===== config.mk =====
export PLATFORM = asap7
export DESIGN_NAME = ctrl_fsm
export DESIGN_NICKNAME = d
export VERILOG_FILES = /design/src/rtl/ctrl_fsm_pkg.sv /design/src/rtl/ctrl_alu_dec.sv /design/src/rtl/ctrl_fsm.sv
export SDC_FILE = /design/constraint.sdc
export NUM_CORES = 1
export LEC_CHECK = 0
export ABC_AREA = 0
export ABC_CLOCK_PERIOD_IN_PS = 405
export BUFFER_PORTS_ARGS = -buffer_cell BUFx4_ASAP7_75t_R
export CORE_AREA = 1.5 1.5 6.6 6.8
export CORNER = WC
export CTS_CLUSTER_DIAMETER = 20
export DETAILED_ROUTE_END_ITERATION = 16
export DIE_AREA = 0 0 8.1 8.3
export GPL_ROUTABILITY_DRIVEN = 0
export PLACE_DENSITY = 0.67
export SYNTH_ARGS = -nofsm -noshare
export SYNTH_HDL_FRONTEND = slang
export SYNTH_SLANG_ARGS = --single-unit

===== constraint.sdc =====
# times in ps, capacitances in fF
create_clock -name clk -period 405 [get_ports clk]
set_clock_uncertainty 20 [all_clocks]
set_input_delay 40.5 -clock clk [delete_from_list [all_inputs] [get_ports clk]]
set_output_delay 40.5 -clock clk [all_outputs]
set_load 1 [all_outputs]

===== src/rtl/ctrl_fsm_pkg.sv =====
// Shared types and encodings for the multicycle controller and its ALU decoder.
// Optional feature macro: CTRL_BNE_EN (adds bne through the BRANCH state).
package ctrl_fsm_pkg;

  typedef enum logic [3:0] {
    ST_FETCH    = 4'd0,
    ST_DECODE   = 4'd1,
    ST_MEM_ADDR = 4'd2,
    ST_MEM_RD   = 4'd3,
    ST_MEM_WB   = 4'd4,
    ST_MEM_WR   = 4'd5,
    ST_EXEC     = 4'd6,
    ST_ALU_WB   = 4'd7,
    ST_BRANCH   = 4'd8,
    ST_JUMP     = 4'd9
  } state_t;

  localparam logic [5:0] OP_RTYPE = 6'b000000;
  localparam logic [5:0] OP_J     = 6'b000010;
  localparam logic [5:0] OP_BEQ   = 6'b000100;
  localparam logic [5:0] OP_BNE   = 6'b000101;
  localparam logic [5:0] OP_LW    = 6'b100011;
  localparam logic [5:0] OP_SW    = 6'b101011;

  localparam logic [5:0] FN_ADD = 6'b100000;
  localparam logic [5:0] FN_SUB = 6'b100010;
  localparam logic [5:0] FN_AND = 6'b100100;
  localparam logic [5:0] FN_OR  = 6'b100101;

  localparam logic [1:0] ALU_ADD = 2'b00;
  localparam logic [1:0] ALU_SUB = 2'b01;
  localparam logic [1:0] ALU_AND = 2'b10;
  localparam logic [1:0] ALU_OR  = 2'b11;

  localparam logic [1:0] SRCB_REG   = 2'b00;
  localparam logic [1:0] SRCB_ONE   = 2'b01;
  localparam logic [1:0] SRCB_IMM   = 2'b10;
  localparam logic [1:0] SRCB_SHIMM = 2'b11;

  // ALU-op class handed to the funct decoder
  localparam logic [1:0] ALUOP_ADD   = 2'b00;
  localparam logic [1:0] ALUOP_SUB   = 2'b01;
  localparam logic [1:0] ALUOP_FUNCT = 2'b10;

  function automatic logic op_is_branch(input logic [5:0] op);
`ifdef CTRL_BNE_EN
    return (op == OP_BEQ) || (op == OP_BNE);
`else
    return (op == OP_BEQ);
`endif
  endfunction

  function automatic logic op_decoded(input logic [5:0] op);
    return (op == OP_LW) || (op == OP_SW) || (op == OP_RTYPE) ||
           (op == OP_J) || op_is_branch(op);
  endfunction

endpackage


===== src/rtl/ctrl_alu_dec.sv =====
// Maps an ALU-op class plus funct to the 2-bit alu_ctrl code and a funct-illegal flag.
module ctrl_alu_dec
  import ctrl_fsm_pkg::*;
(
  input  logic [1:0] alu_op,
  input  logic [5:0] funct,
  output logic [1:0] alu_ctrl,
  output logic       funct_illegal
);

  always_comb begin
    alu_ctrl      = ALU_ADD;
    funct_illegal = 1'b0;
    case (alu_op)
      ALUOP_ADD: alu_ctrl = ALU_ADD;
      ALUOP_SUB: alu_ctrl = ALU_SUB;
      ALUOP_FUNCT: begin
        case (funct)
          FN_ADD:  alu_ctrl = ALU_ADD;
          FN_SUB:  alu_ctrl = ALU_SUB;
          FN_AND:  alu_ctrl = ALU_AND;
          FN_OR:   alu_ctrl = ALU_OR;
          default: funct_illegal = 1'b1;
        endcase
      end
      default: alu_ctrl = ALU_ADD;
    endcase
  end

endmodule


===== src/rtl/ctrl_fsm.sv =====
// Multicycle MIPS-subset controller: registered state, combinational datapath controls.
// Optional feature macro: CTRL_BNE_EN (bne branches on ~zero; otherwise bne is illegal).
module ctrl_fsm
  import ctrl_fsm_pkg::*;
(
  input  logic       clk,
  input  logic       rst,
  input  logic [5:0] opcode,
  input  logic [5:0] funct,
  input  logic       zero,
  input  logic       mem_ready,
  output logic       alu_srcA,
  output logic [1:0] alu_srcB,
  output logic [1:0] alu_ctrl,
  output logic       pc_en,
  output logic [1:0] pc_source,
  output logic       iord,
  output logic       mem_read,
  output logic       mem_write,
  output logic       ir_write,
  output logic       reg_dst,
  output logic       mem_to_reg,
  output logic       reg_write,
  output logic       illegal,
  output logic [3:0] state
);

  state_t     r_state;
  logic [1:0] w_alu_op;
  logic [1:0] w_alu_ctrl;
  logic       w_funct_illegal;

  assign state = r_state;

  always_ff @(posedge clk) begin
    if (rst) begin
      r_state <= ST_FETCH;
    end else begin
      case (r_state)
        ST_FETCH:    r_state <= mem_ready ? ST_DECODE : ST_FETCH;
        ST_DECODE: begin
          if ((opcode == OP_LW) || (opcode == OP_SW)) r_state <= ST_MEM_ADDR;
          else if (opcode == OP_RTYPE)                r_state <= ST_EXEC;
          else if (op_is_branch(opcode))              r_state <= ST_BRANCH;
          else if (opcode == OP_J)                    r_state <= ST_JUMP;
          else                                        r_state <= ST_FETCH;
        end
        ST_MEM_ADDR: r_state <= (opcode == OP_SW) ? ST_MEM_WR : ST_MEM_RD;
        ST_MEM_RD:   r_state <= mem_ready ? ST_MEM_WB : ST_MEM_RD;
        ST_MEM_WB:   r_state <= ST_FETCH;
        ST_MEM_WR:   r_state <= mem_ready ? ST_FETCH : ST_MEM_WR;
        ST_EXEC:     r_state <= w_funct_illegal ? ST_FETCH : ST_ALU_WB;
        ST_ALU_WB:   r_state <= ST_FETCH;
        ST_BRANCH:   r_state <= ST_FETCH;
        ST_JUMP:     r_state <= ST_FETCH;
        default:     r_state <= ST_FETCH;
      endcase
    end
  end

  // Kept apart from the output block so the decoder path has no apparent loop
  always_comb begin
    case (r_state)
      ST_EXEC:   w_alu_op = ALUOP_FUNCT;
      ST_BRANCH: w_alu_op = ALUOP_SUB;
      default:   w_alu_op = ALUOP_ADD;
    endcase
  end

  ctrl_alu_dec u_alu_dec (
    .alu_op        (w_alu_op),
    .funct         (funct),
    .alu_ctrl      (w_alu_ctrl),
    .funct_illegal (w_funct_illegal)
  );

  always_comb begin
    alu_srcA   = 1'b0;
    alu_srcB   = SRCB_REG;
    alu_ctrl   = w_alu_ctrl;
    pc_en      = 1'b0;
    pc_source  = 2'b00;
    iord       = 1'b0;
    mem_read   = 1'b0;
    mem_write  = 1'b0;
    ir_write   = 1'b0;
    reg_dst    = 1'b0;
    mem_to_reg = 1'b0;
    reg_write  = 1'b0;
    illegal    = 1'b0;
    case (r_state)
      ST_FETCH: begin
        mem_read = 1'b1;
        if (mem_ready) begin
          ir_write = 1'b1;
          pc_en    = 1'b1;
          alu_srcB = SRCB_ONE;
        end else begin
          ir_write = 1'b0;
        end
      end
      ST_DECODE: begin
        alu_srcB = SRCB_SHIMM;
        illegal  = ~op_decoded(opcode);
      end
      ST_MEM_ADDR: begin
        alu_srcA = 1'b1;
        alu_srcB = SRCB_IMM;
      end
      ST_MEM_RD: begin
        iord     = 1'b1;
        mem_read = 1'b1;
      end
      ST_MEM_WB: begin
        reg_write  = 1'b1;
        mem_to_reg = 1'b1;
      end
      ST_MEM_WR: begin
        iord      = 1'b1;
        mem_write = 1'b1;
      end
      ST_EXEC: begin
        alu_srcA = 1'b1;
        illegal  = w_funct_illegal;
      end
      ST_ALU_WB: begin
        reg_write = 1'b1;
        reg_dst   = 1'b1;
      end
      ST_BRANCH: begin
        alu_srcA  = 1'b1;
        pc_source = 2'b01;
`ifdef CTRL_BNE_EN
        pc_en     = (opcode == OP_BNE) ? ~zero : zero;
`else
        pc_en     = zero;
`endif
      end
      ST_JUMP: begin
        pc_source = 2'b10;
        pc_en     = 1'b1;
      end
      default: illegal = 1'b0;
    endcase
    // Reset overrides every control so no access or write leaks out mid-reset
    if (rst) begin
      alu_srcA   = 1'b0;
      alu_srcB   = SRCB_REG;
      alu_ctrl   = ALU_ADD;
      pc_en      = 1'b0;
      pc_source  = 2'b00;
      iord       = 1'b0;
      mem_read   = 1'b0;
      mem_write  = 1'b0;
      ir_write   = 1'b0;
      reg_dst    = 1'b0;
      mem_to_reg = 1'b0;
      reg_write  = 1'b0;
      illegal    = 1'b0;
    end else begin
      alu_ctrl = alu_ctrl;
    end
  end

endmodule


* Yosys cells after proc, flatten, opt, wreduce, memory -nomap -nowiden
Cells that the tools add are included.
** Storage, ports and cells
- Flip-flop bits (word level) :: 4
- Bits of input ports :: 16
- Output and inout port bits :: 20
** Cells by class
- Equal/unequal tests :: 19
- Multiplexer cells :: 42
- Bitwise gates (word level) :: 1
- Reduce and logical (&&, ||, !) cells :: 11
** Operators by type and width (count)
- $eq 6x6->1 const B :: 6
- $pmux 4 s6 :: 1
- $mux 1 :: 23
- $eq 4x3->1 const B :: 4
- $mux 4 :: 4
- $mux 3 :: 4
- $pmux 2 s2 :: 3
- $pmux 2 s3 :: 2
- $eq 4x2->1 const B :: 2
- $eq 4x4->1 const B :: 2
- $eq 6x2->1 const B :: 1
- $eq 6x3->1 const B :: 1
- $logic_not 6->1 :: 1
- $mux 2 :: 3
- $reduce_or 2->1 :: 3
- $eq 4x1->1 const B :: 1
- $logic_not 4->1 :: 1
- $logic_or 1x1->1 :: 4
- $reduce_or 4->1 :: 1
- $pmux 1 s3 :: 1
- $reduce_or 3->1 :: 1
- $eq 2x1->1 const B :: 1
- $eq 2x2->1 const B :: 1
- $pmux 1 s2 :: 1
- $not 1->1 :: 1

* Depth between registers and ports, before layout
Gate-level depths: netlist (run 1).
- Depth in word-level cells :: 8
- Gate-level depth with buffers :: 5
- Depth with buffers taken out :: 4

* By module
Synthesis (run 1) repeated with hierarchy kept, for this count alone.
** Second synthesis, totals
- Cells, all modules :: 94
- Area, all modules :: 9.914 um^2
** By module, submodules not included
- ctrl_fsm :: times used 1, cells an instance 80, area each 8.704 um^2, seq. area each 1.166 um^2
- ctrl_alu_dec :: times used 1, cells an instance 14, area each 1.210 um^2, seq. area each 0.000 um^2

* Worst setup path before layout (run 1)
Ideal clock, no wire load.
- Path type :: register -> output
- From :: register r_state[1] (netlist: state[1])
- To :: output port alu_ctrl[1]
- Data arrival time :: 276.0 ps
- Setup slack :: 68.5 ps
- Stages on the path, launching flop included :: 6
- Buffers on the path :: 1
- Path through :: DFFHQNx1 BUFx12f INVx11 AND4x2 AND3x1 AND3x2
** On the way
- Longest elaborated chain between the ends :: 5
- Elaborated cells between the ends (all ways) :: 7
- Those cells by class :: eq/ne: 4; mux: 3
** RTL lines
- from (decl) :: line ctrl_fsm.sv:28 : state_t r_state;
- from (signal assigned) :: line ctrl_fsm.sv:40 : ST_FETCH: r_state <= mem_ready ? ST_DECODE : ST_FETCH;
- from (signal assigned) :: line ctrl_fsm.sv:48 : ST_MEM_ADDR: r_state <= (opcode == OP_SW) ? ST_MEM_WR : ST_MEM_RD;
- from (signal assigned) :: line ctrl_fsm.sv:49 : ST_MEM_RD: r_state <= mem_ready ? ST_MEM_WB : ST_MEM_RD;
- $eq 4x4->1 / $eq 4x3->1 (equally long branches) :: line ctrl_fsm.sv:63 : case (r_state)
- $pmux 2 s2 (*) :: line ctrl_fsm.sv:63
- $eq 2x2->1 / $eq 2x1->1 (equally long branches) :: line ctrl_alu_dec.sv:14 : case (alu_op)
- $pmux 2 s2 (*) :: line ctrl_alu_dec.sv:14
- $mux 2 (*) :: line ctrl_fsm.sv:146 : if (rst) begin
- to (decl) :: line ctrl_fsm.sv:14 : output logic [1:0] alu_ctrl,
Mark *: on every way between the ends. The rest lies on a longest branch, timed or not.

* Worst setup path in the final report (run 1)
- From :: register r_state[1] (netlist: state[1])
- To :: output port illegal
** On the way
- Longest elaborated chain between the ends :: 6
- Elaborated cells between the ends (all ways) :: 8
- Those cells by class :: eq/ne: 4; mux: 4
** RTL lines
- $eq 4x4->1 / $eq 4x3->1 (equally long branches) :: line ctrl_fsm.sv:63, ctrl_fsm.sv:91
- $pmux 2 s2 :: line ctrl_fsm.sv:63
- $eq 2x2->1 :: line ctrl_alu_dec.sv:14
- $mux 1 :: line ctrl_alu_dec.sv:14
- $pmux 1 s2 (*) :: line ctrl_fsm.sv:91 : case (r_state)
- $mux 1 (*) :: line ctrl_fsm.sv:146
- to (decl) :: line ctrl_fsm.sv:24 : output logic illegal,
Marks and branches as above.

==> results.sh, run 1 <==
export IMPL_core_area_um2=26.0
export IMPL_routed_via_count=992
export IMPL_clockRootBuffer="BUFx2"
export IMPL_finalPower_uw=34.4
export IMPL_fin_hold_ws_ps=17.9
export IMPL_grt_max_degree=10
export IMPL_ir_drop_mv=0.862
export IMPL_powerDensity_nw_per_um2=2280
export IMPL_antenna_cells=0
export IMPL_preCtsSetupSlack_ps=21.5
export IMPL_cts_buffer_depth=2
export IMPL_hold_viol=0
export IMPL_fin_nets=148
export IMPL_grt_overflow_total=0
export IMPL_grt_usage_pct=5.07
export IMPL_h_tree_depth=1
export IMPL_ys_types=33
export IMPL_ant_nets=0
export IMPL_ys_seq_area_share_pct=12.1
export IMPL_async_reset_ff_share_pct=0
export IMPL_ys_seq_elements=4
export IMPL_fp_dieW_um=8.10
export IMPL_syn_mean_instance_area_um2=0.113
export IMPL_cts_sinks=4
export IMPL_finalWorstSetupSlack_ps=-16.3
export IMPL_max_freq_mhz=2370
export IMPL_area_delta_synth_final_pct=56.3
export IMPL_drtIter0Drc=30
export IMPL_hold_path_class="in2reg"
export IMPL_status="finished with violations"
export IMPL_startpoint_type="register"
export IMPL_post_route_period_util_pct=104
export IMPL_io_pins=36
export IMPL_final_common_cell="BUFx4"
export IMPL_drv_cap=0
export IMPL_die_area_um2=67.2
export IMPL_final_cell_mix="BUFx4, AND3x1, BUFx2, AND2x2"
export IMPL_finalSetupTns_ps=-59.9
export IMPL_dr_wl_m4_um=31
export IMPL_arrival_ps=361
export IMPL_drc=0
export IMPL_numCtsBuffers=3
export IMPL_largest_reg_flops=4
export IMPL_final_area_um2=15.1
export IMPL_drt_total_wl_um=274
export IMPL_path_class="reg2out"
export IMPL_setup_viol=7
export IMPL_worstMarginPinSlew_ps=79.8
export IMPL_dr_wl_m3_um=120
export IMPL_relSlewSlack_pct=75.1
export IMPL_worst_setup_path_end_kind="output port"
export IMPL_cts_tree="done"
export IMPL_wl_per_cell_um=1.63
export IMPL_violations="negative setup slack"
export IMPL_wl_m2_um=109
export IMPL_grt_pass1_wl_um=449
export IMPL_synthTopCellsByArea="AND3x1, DFFHQNx1, AND2x2, AO32x1, AO21x1"
export IMPL_slew_viol_final=0
export IMPL_yosysWarningCount=1
export IMPL_clk_pin_slew_ps=17
export IMPL_cts_hold_buffers_added=0
export IMPL_dieHeight_um=8.30
export IMPL_synthesis_nets=101
export IMPL_drive_above_1_share_pct=64.6
export IMPL_place_area_um2=14.0
export IMPL_clk_latency_ps=52
export IMPL_first_pass_iters=2
export IMPL_synth_ff_type="DFFHQNx1"
export IMPL_syn_cell_area_um2=9.64
export IMPL_rows=19
export IMPL_path_max_fanout=4
export IMPL_critPathRequiredTime_ps=345
export IMPL_synth_top_area_share_pct=13.6
export IMPL_hpwl_um=224
export IMPL_floorplan_initialDensity_pct=37.0
export IMPL_netlist_instances=85
export IMPL_synth_top_area_cell="AND3x1"
export IMPL_numPortBuffers=35
export IMPL_grt_pass1_vias=910
export IMPL_finalCriticalPeriod_ps=421
export IMPL_viasPerCell=5.90
export IMPL_p_leak_nw=267
export IMPL_grt_setup_unrepaired="true"
## critical path, cell delays in order, from the launching register on
cell      delay, ps
DFFHQNx1         78
BUFx6f           40
AND2x4           31
AND3x4           42
AND2x4           29
AO33x2           60
BUFx6f           28
## synth_stat cells (2+ instances only)
master	number
AND3x1	15
AND2x2	8
AO21x1	6
AO32x1	6
INVx1	5
DFFHQNx1	4
NAND2x1	4
OA21x2	4
AND4x2	3
BUFx6f	3
NOR2x1	3
INVx2	2
OR2x2	2
## logic make-up (layout without fill, tap and decap cells)
kind of cell | after synthesis | after routing | share of synthesized area, %
XOR/XNOR | 3 | 3 | 5.14
AND/OR/NAND/NOR | 43 | 43 | 44.9
AO/OA/AOI/OAI | 19 | 19 | 21.5
flip-flops | 4 | 4 | 12.1
buffers and inverters | 16 | 61 | 16.3
## per-stage QoR
step | utilization, % | std cells
after detailed placement | 53.7 | 158
after floorplan | - | 85
final | 57.8 | 168
after global routing | 57.8 | 168
after global placement | 53.7 | 158
after CTS | 57.5 | 167
## layout make-up
type	instances	area, um2
Sequential cell	4	1.20
Clock buffer	3	0.219
Tap cell	38	1.11
Inverter	11	0.802
Timing Repair Buffer	47	4.67
Multi-Input combinational cell	65	7.07
Fill cell	160	11.0
## worst paths after layout
check / cells after the start / end / from / slack (ps)
worst min register to register: 5 / state[3]$_SDFF_PP0_ / state[1]$_SDFF_PP0_ / 138
worst min-delay path: 3 / state[3]$_SDFF_PP0_ / rst / 18
worst max register to register: 5 / state[0]$_SDFF_PP0_ / state[2]$_SDFF_PP0_ / 46
worst max-delay path: 6 / illegal / state[1]$_SDFF_PP0_ / -16
## per-layer routing
layer	track usage [%]	vias to the layer above	share of wire [%]
M6	0	0	0
M2	11.7	507	40
M3	9.18	73	44
M4	1.74	16	11
M5	2.06	0	4.7
M7	0	-	0
M1	-	396	-
## timing repair
action | in CTS | in global routing
resized for setup | 11 | 1
pin swaps | 1 | 0
setup buffers | 6 | 1
setup endpoints to repair | 8 | 9
## where the power goes
group	internal, mW	switching [mW]
Sequential	0.00955	0.000444
Clock	0.00580	0.00379
Combinational	0.00867	0.00587
Power figures use the tool's default switching activity.
==> run 2: changes to the inputs <==
Settings changed: PLACE_DENSITY 0.67 to unset, PLACE_DENSITY_LB_ADDON set to 0.2.
==> results.sh, run 2 (synthesis results as in run 1) <==
export IMPL_fin_hold_ws_ps=18.6
export IMPL_post_route_period_util_pct=103
export IMPL_dr_wl_m4_um=37
export IMPL_relSlewSlack_pct=75.4
export IMPL_drv_cap=0
export IMPL_drtIter0Drc=19
export IMPL_seq_area_um2=1.20
export IMPL_clk_latency_ps=51
export IMPL_final_area_um2=15.3
export IMPL_die_area_um2=67.2
export IMPL_setup_viol=4
export IMPL_r2r_cells=5
export IMPL_grt_pass1_wl_um=427
export IMPL_r2r_end="state[0]$_SDFF_PP0_"
export IMPL_worstMarginPinSlew_ps=78.8
export IMPL_hold_end="state[3]$_SDFF_PP0_"
export IMPL_fp_dieW_um=8.10
export IMPL_numPortBuffers=35
export IMPL_max_freq_mhz=2390
export IMPL_cp_slowest_cell="DFFHQNx2"
export IMPL_area_delta_synth_final_pct=58.3
export IMPL_wl_m2_um=90
export IMPL_place_area_um2=14.0
export IMPL_antenna_cells=0
export IMPL_first_pass_iters=3
export IMPL_h_tree_depth=1
export IMPL_core_area_um2=26.0
export IMPL_grt_max_degree=10
export IMPL_cts_sinks=4
export IMPL_path_class="reg2out"
export IMPL_clockRootBuffer="BUFx2"
export IMPL_worst_setup_path_end_kind="output port"
export IMPL_hpwl_um=218
export IMPL_r2r_setup_slack_ps=51
export IMPL_slowest_delay_ps=120
export IMPL_status="finished with violations"
export IMPL_r2r_start="state[2]$_SDFF_PP0_"
export IMPL_powerDensity_nw_per_um2=2250
export IMPL_grt_setup_unrepaired="true"
export IMPL_clk_pin_slew_ps=16
export IMPL_crit_path_cell_trace="INVx6, AND4x2, AND3x1, AND3x2, BUFx6f"
export IMPL_finalCriticalPeriod_ps=418
export IMPL_hold_path_class="in2reg"
export IMPL_routed_via_count=941
export IMPL_drt_total_wl_um=253
export IMPL_cts_tree="done"
export IMPL_critPathRequiredTime_ps=345
export IMPL_floorplan_initialDensity_pct=37.0
export IMPL_grt_usage_pct=4.78
export IMPL_path_max_fanout=7
export IMPL_hold_path_startpoint="rst"
export IMPL_fin_nets=149
export IMPL_largest_reg_flops=4
export IMPL_cts_buffer_depth=2
export IMPL_finalWorstSetupSlack_ps=-13.0
export IMPL_cts_hold_buffers_added=0
export IMPL_whs_path_depth=3
export IMPL_highest_layer="M5"
export IMPL_grt_overflow_total=0
export IMPL_arrival_ps=358
export IMPL_grt_pass1_vias=941
export IMPL_ant_nets=0
export IMPL_hold_viol=0
export IMPL_final_common_cell="BUFx4"
export IMPL_multi_input_area_um2=6.95
export IMPL_wl_per_cell_um=1.50
export IMPL_dieHeight_um=8.30
export IMPL_rows=19
export IMPL_dr_wl_m3_um=113
export IMPL_violations="negative setup slack"
export IMPL_drc=0
export IMPL_io_pins=36
export IMPL_final_cell_mix="BUFx4, AND3x1, BUFx2, AND2x2, BUFx6f"
export IMPL_numCtsBuffers=3
export IMPL_slew_viol_final=0
export IMPL_final_fill_count=152
export IMPL_viasPerCell=5.57
export IMPL_p_leak_nw=274
export IMPL_startpoint_type="register"
export IMPL_ir_drop_mv=1.00
export IMPL_drive_above_1_share_pct=64.9
[run 2: layout make-up]
| cell class | instances | area share (%) |
|---|---|---|
| Multi-Input combinational cell | 65 | 45.6 |
| Timing Repair Buffer | 48 | 32.6 |
| Sequential cell | 4 | 7.84 |
| Tap cell | 38 | 7.27 |
| Inverter | 11 | 5.26 |
| Clock buffer | 3 | 1.43 |
[run 2: routing by layer]
layer | up-vias | GRT usage (%)
M5 | 0 | 2.00
M6 | 0 | 0
M2 | 471 | 8.86
M1 | 399 | -
M7 | - | 0
M4 | 15 | 3.00
M3 | 56 | 9.56
[run 2: report_power, final]
part	internal (mW)	switching, mW
Clock	0.00579	0.00361
Sequential	0.00956	0.000360
Combinational	0.00882	0.00596
[run 2: worst max path at each step]
stage                              startpoint          end  slack (ps)
after floorplan           state[1]$_SDFF_PP0_  alu_ctrl[1]          69
after global placement    state[0]$_SDFF_PP0_  alu_ctrl[1]          20
after detailed placement  state[0]$_SDFF_PP0_  alu_ctrl[1]          20
after CTS                 state[2]$_SDFF_PP0_  alu_ctrl[1]         -16
after global routing      state[2]$_SDFF_PP0_  alu_ctrl[1]         -22
final                     state[2]$_SDFF_PP0_  alu_ctrl[1]         -13
[run 2: per-stage QoR]
stage / setup slack (ps) / TNS [ps] / total power, mW / cells / utilization [%]
finish: -13.0 / -38.3 / 0.0344 / 169 / 58.6
global route: -22.3 / -87.4 / 0.0357 / 169 / 58.6
CTS: -16.5 / -43.8 / 0.0337 / 166 / 56.8
detailed placement: 20.5 / 0 / 0.0240 / 158 / 53.7
global placement: 19.5 / 0 / 0.0240 / 158 / 53.7
floorplan: 68.5 / 0 / 0.0176 / 85 / -
[run 2: what timing repair did]
| action | in CTS | in global routing |
|---|---|---|
| setup buffers | 5 | 3 |
| gates resized for setup | 11 | 5 |
| pin swaps | 4 | 2 |
| setup endpoints to repair | 8 | 9 |
| gates cloned | 0 | 0 |
[run 2: critical path: cells and delay by family (launching register included)]
kind	cells	cell delay, ps
simple gates	3	143
flops	1	120
buf+inv	2	43
==> run 3: changes to the inputs <==
Settings changed: CORE_AREA 1.5 1.5 6.6 6.8 to 1.5 1.5 6.2 6.4, DIE_AREA 0 0 8.1 8.3 to 0 0 7.7 7.9.
==> results.sh, run 3 (synthesis results as in run 1) <==
export IMPL_fp_dieW_um=7.70
export IMPL_cts_tree="done"
export IMPL_drv_cap=0
export IMPL_ant_nets=0
export IMPL_r2r_end="state[2]$_SDFF_PP0_"
export IMPL_max_freq_mhz=2400
export IMPL_die_area_um2=60.8
export IMPL_largest_reg_flops=4
export IMPL_finalSetupTns_ps=-33.7
export IMPL_routed_via_count=1007
export IMPL_place_area_um2=14.0
export IMPL_arrival_ps=357
export IMPL_critPathRequiredTime_ps=345
export IMPL_grt_max_degree=9
export IMPL_antenna_cells=0
export IMPL_dr_wl_m4_um=30
export IMPL_violations="negative setup slack"
export IMPL_post_route_period_util_pct=103
export IMPL_numCtsBuffers=3
export IMPL_clockRootBuffer="BUFx2"
export IMPL_core_area_um2=21.3
export IMPL_drtIter0Drc=4
export IMPL_cts_buffer_depth=2
export IMPL_fin_nets=152
export IMPL_cts_hold_buffers_added=0
export IMPL_hold_path_class="in2reg"
export IMPL_area_delta_synth_final_pct=63.2
export IMPL_r2r_setup_slack_ps=50
export IMPL_finalCriticalPeriod_ps=417
export IMPL_startpoint_type="register"
export IMPL_clk_pin_slew_ps=15
export IMPL_p_leak_nw=293
export IMPL_wl_m2_um=96
export IMPL_finalPower_uw=34.7
export IMPL_crit_end="alu_ctrl[1]"
export IMPL_final_common_cell="BUFx4"
export IMPL_drt_total_wl_um=277
export IMPL_floorplan_initialDensity_pct=45.2
export IMPL_multi_input_area_um2=7.07
export IMPL_powerDensity_nw_per_um2=2210
export IMPL_slew_viol_final=0
export IMPL_seq_area_um2=1.20
export IMPL_grt_setup_unrepaired="true"
export IMPL_ir_drop_mv=1.17
export IMPL_first_pass_iters=4
export IMPL_viasPerCell=5.99
export IMPL_hpwl_um=225
export IMPL_grt_pass1_vias=1037
export IMPL_grt_pass1_wl_um=449
export IMPL_dr_wl_m3_um=137
export IMPL_grt_overflow_total=0
export IMPL_relSlewSlack_pct=76.5
export IMPL_h_tree_depth=1
export IMPL_setup_viol=6
export IMPL_wl_per_cell_um=1.65
export IMPL_worstMarginPinSlew_ps=75.2
export IMPL_path_class="reg2out"
export IMPL_clk_latency_ps=50
export IMPL_r2r_cells=5
export IMPL_crit_start="state[2]$_SDFF_PP0_"
export IMPL_drive_above_1_share_pct=65.7
export IMPL_rows=17
export IMPL_hold_viol=0
export IMPL_status="finished with violations"
export IMPL_preCtsSetupSlack_ps=20.4
export IMPL_final_fill_count=132
export IMPL_dieHeight_um=7.90
export IMPL_final_cell_mix="BUFx4, AND3x1, BUFx2, BUFx6f, AND2x2"
export IMPL_drc=0
export IMPL_finalWorstSetupSlack_ps=-12.1
export IMPL_io_pins=36
export IMPL_cts_sinks=4
export IMPL_grt_usage_pct=5.82
export IMPL_numPortBuffers=35
export IMPL_worst_setup_path_end_kind="output port"
export IMPL_path_max_fanout=6
export IMPL_r2r_start="state[2]$_SDFF_PP0_"
export IMPL_final_area_um2=15.7
## run 3: cell count changes in the layout (fill, tap and decap cells not counted), sizes merged
cell	change
BUF	+3
## run 3: area by class of cell
type / instances / share of cell area (%)
repair buffers: 51 / 34.7
flip-flops and latches: 4 / 7.60
multi-input cells: 65 / 44.9
well taps: 34 / 6.30
inverters: 11 / 5.10
clock buffers: 3 / 1.39
## run 3: through the flow
step / std cells / util [%] / hold slack (ps)
floorplan: 85 / - / 32.8
global placement: 155 / 65.7 / 72.0
detailed placement: 155 / 65.7 / 73.0
CTS: 166 / 71.8 / 20.3
global route: 168 / 73.8 / 18.0
finish: 168 / 73.8 / 20.0
## run 3: worst max-delay path, stage by stage (launching register included)
cell	delay, ps
DFFHQNx2	119
INVx6	19
AND4x2	55
AND3x1	43
AND3x2	45
BUFx6f	24
## run 3: how the worst min path moves through the flow
stage | slack [ps] | cells past startpoint | from | to
after floorplan | 33 | 2 | rst | state[3]$_SDFF_PP0_
after global placement | 72 | 3 | rst | state[3]$_SDFF_PP0_
after detailed placement | 73 | 3 | rst | state[3]$_SDFF_PP0_
after CTS | 20 | 3 | rst | state[3]$_SDFF_PP0_
after global routing | 18 | 3 | rst | state[3]$_SDFF_PP0_
final | 20 | 3 | rst | state[3]$_SDFF_PP0_
## run 3: report_power, final
part	switching [mW]	internal, mW
registers	0.000427	0.00956
clock network	0.00359	0.00579
logic	0.00600	0.00905
## run 3: timing repair
item / 4_1_cts / 5_1_grt
pin swaps: 4 / 3
setup buffers: 8 / 2
resized for setup: 15 / 8
hold endpoints to repair: 0 / 0
endpoints found under the setup margin: 5 / 8
## run 3: layer usage
layer  global-route usage (%)  part of all wire (%)
M2                       11.0                    35
M3                       12.4                    49
M4                       2.25                    11
M5                       2.51                   4.7
M6                          0                     0
M7                          0                     0
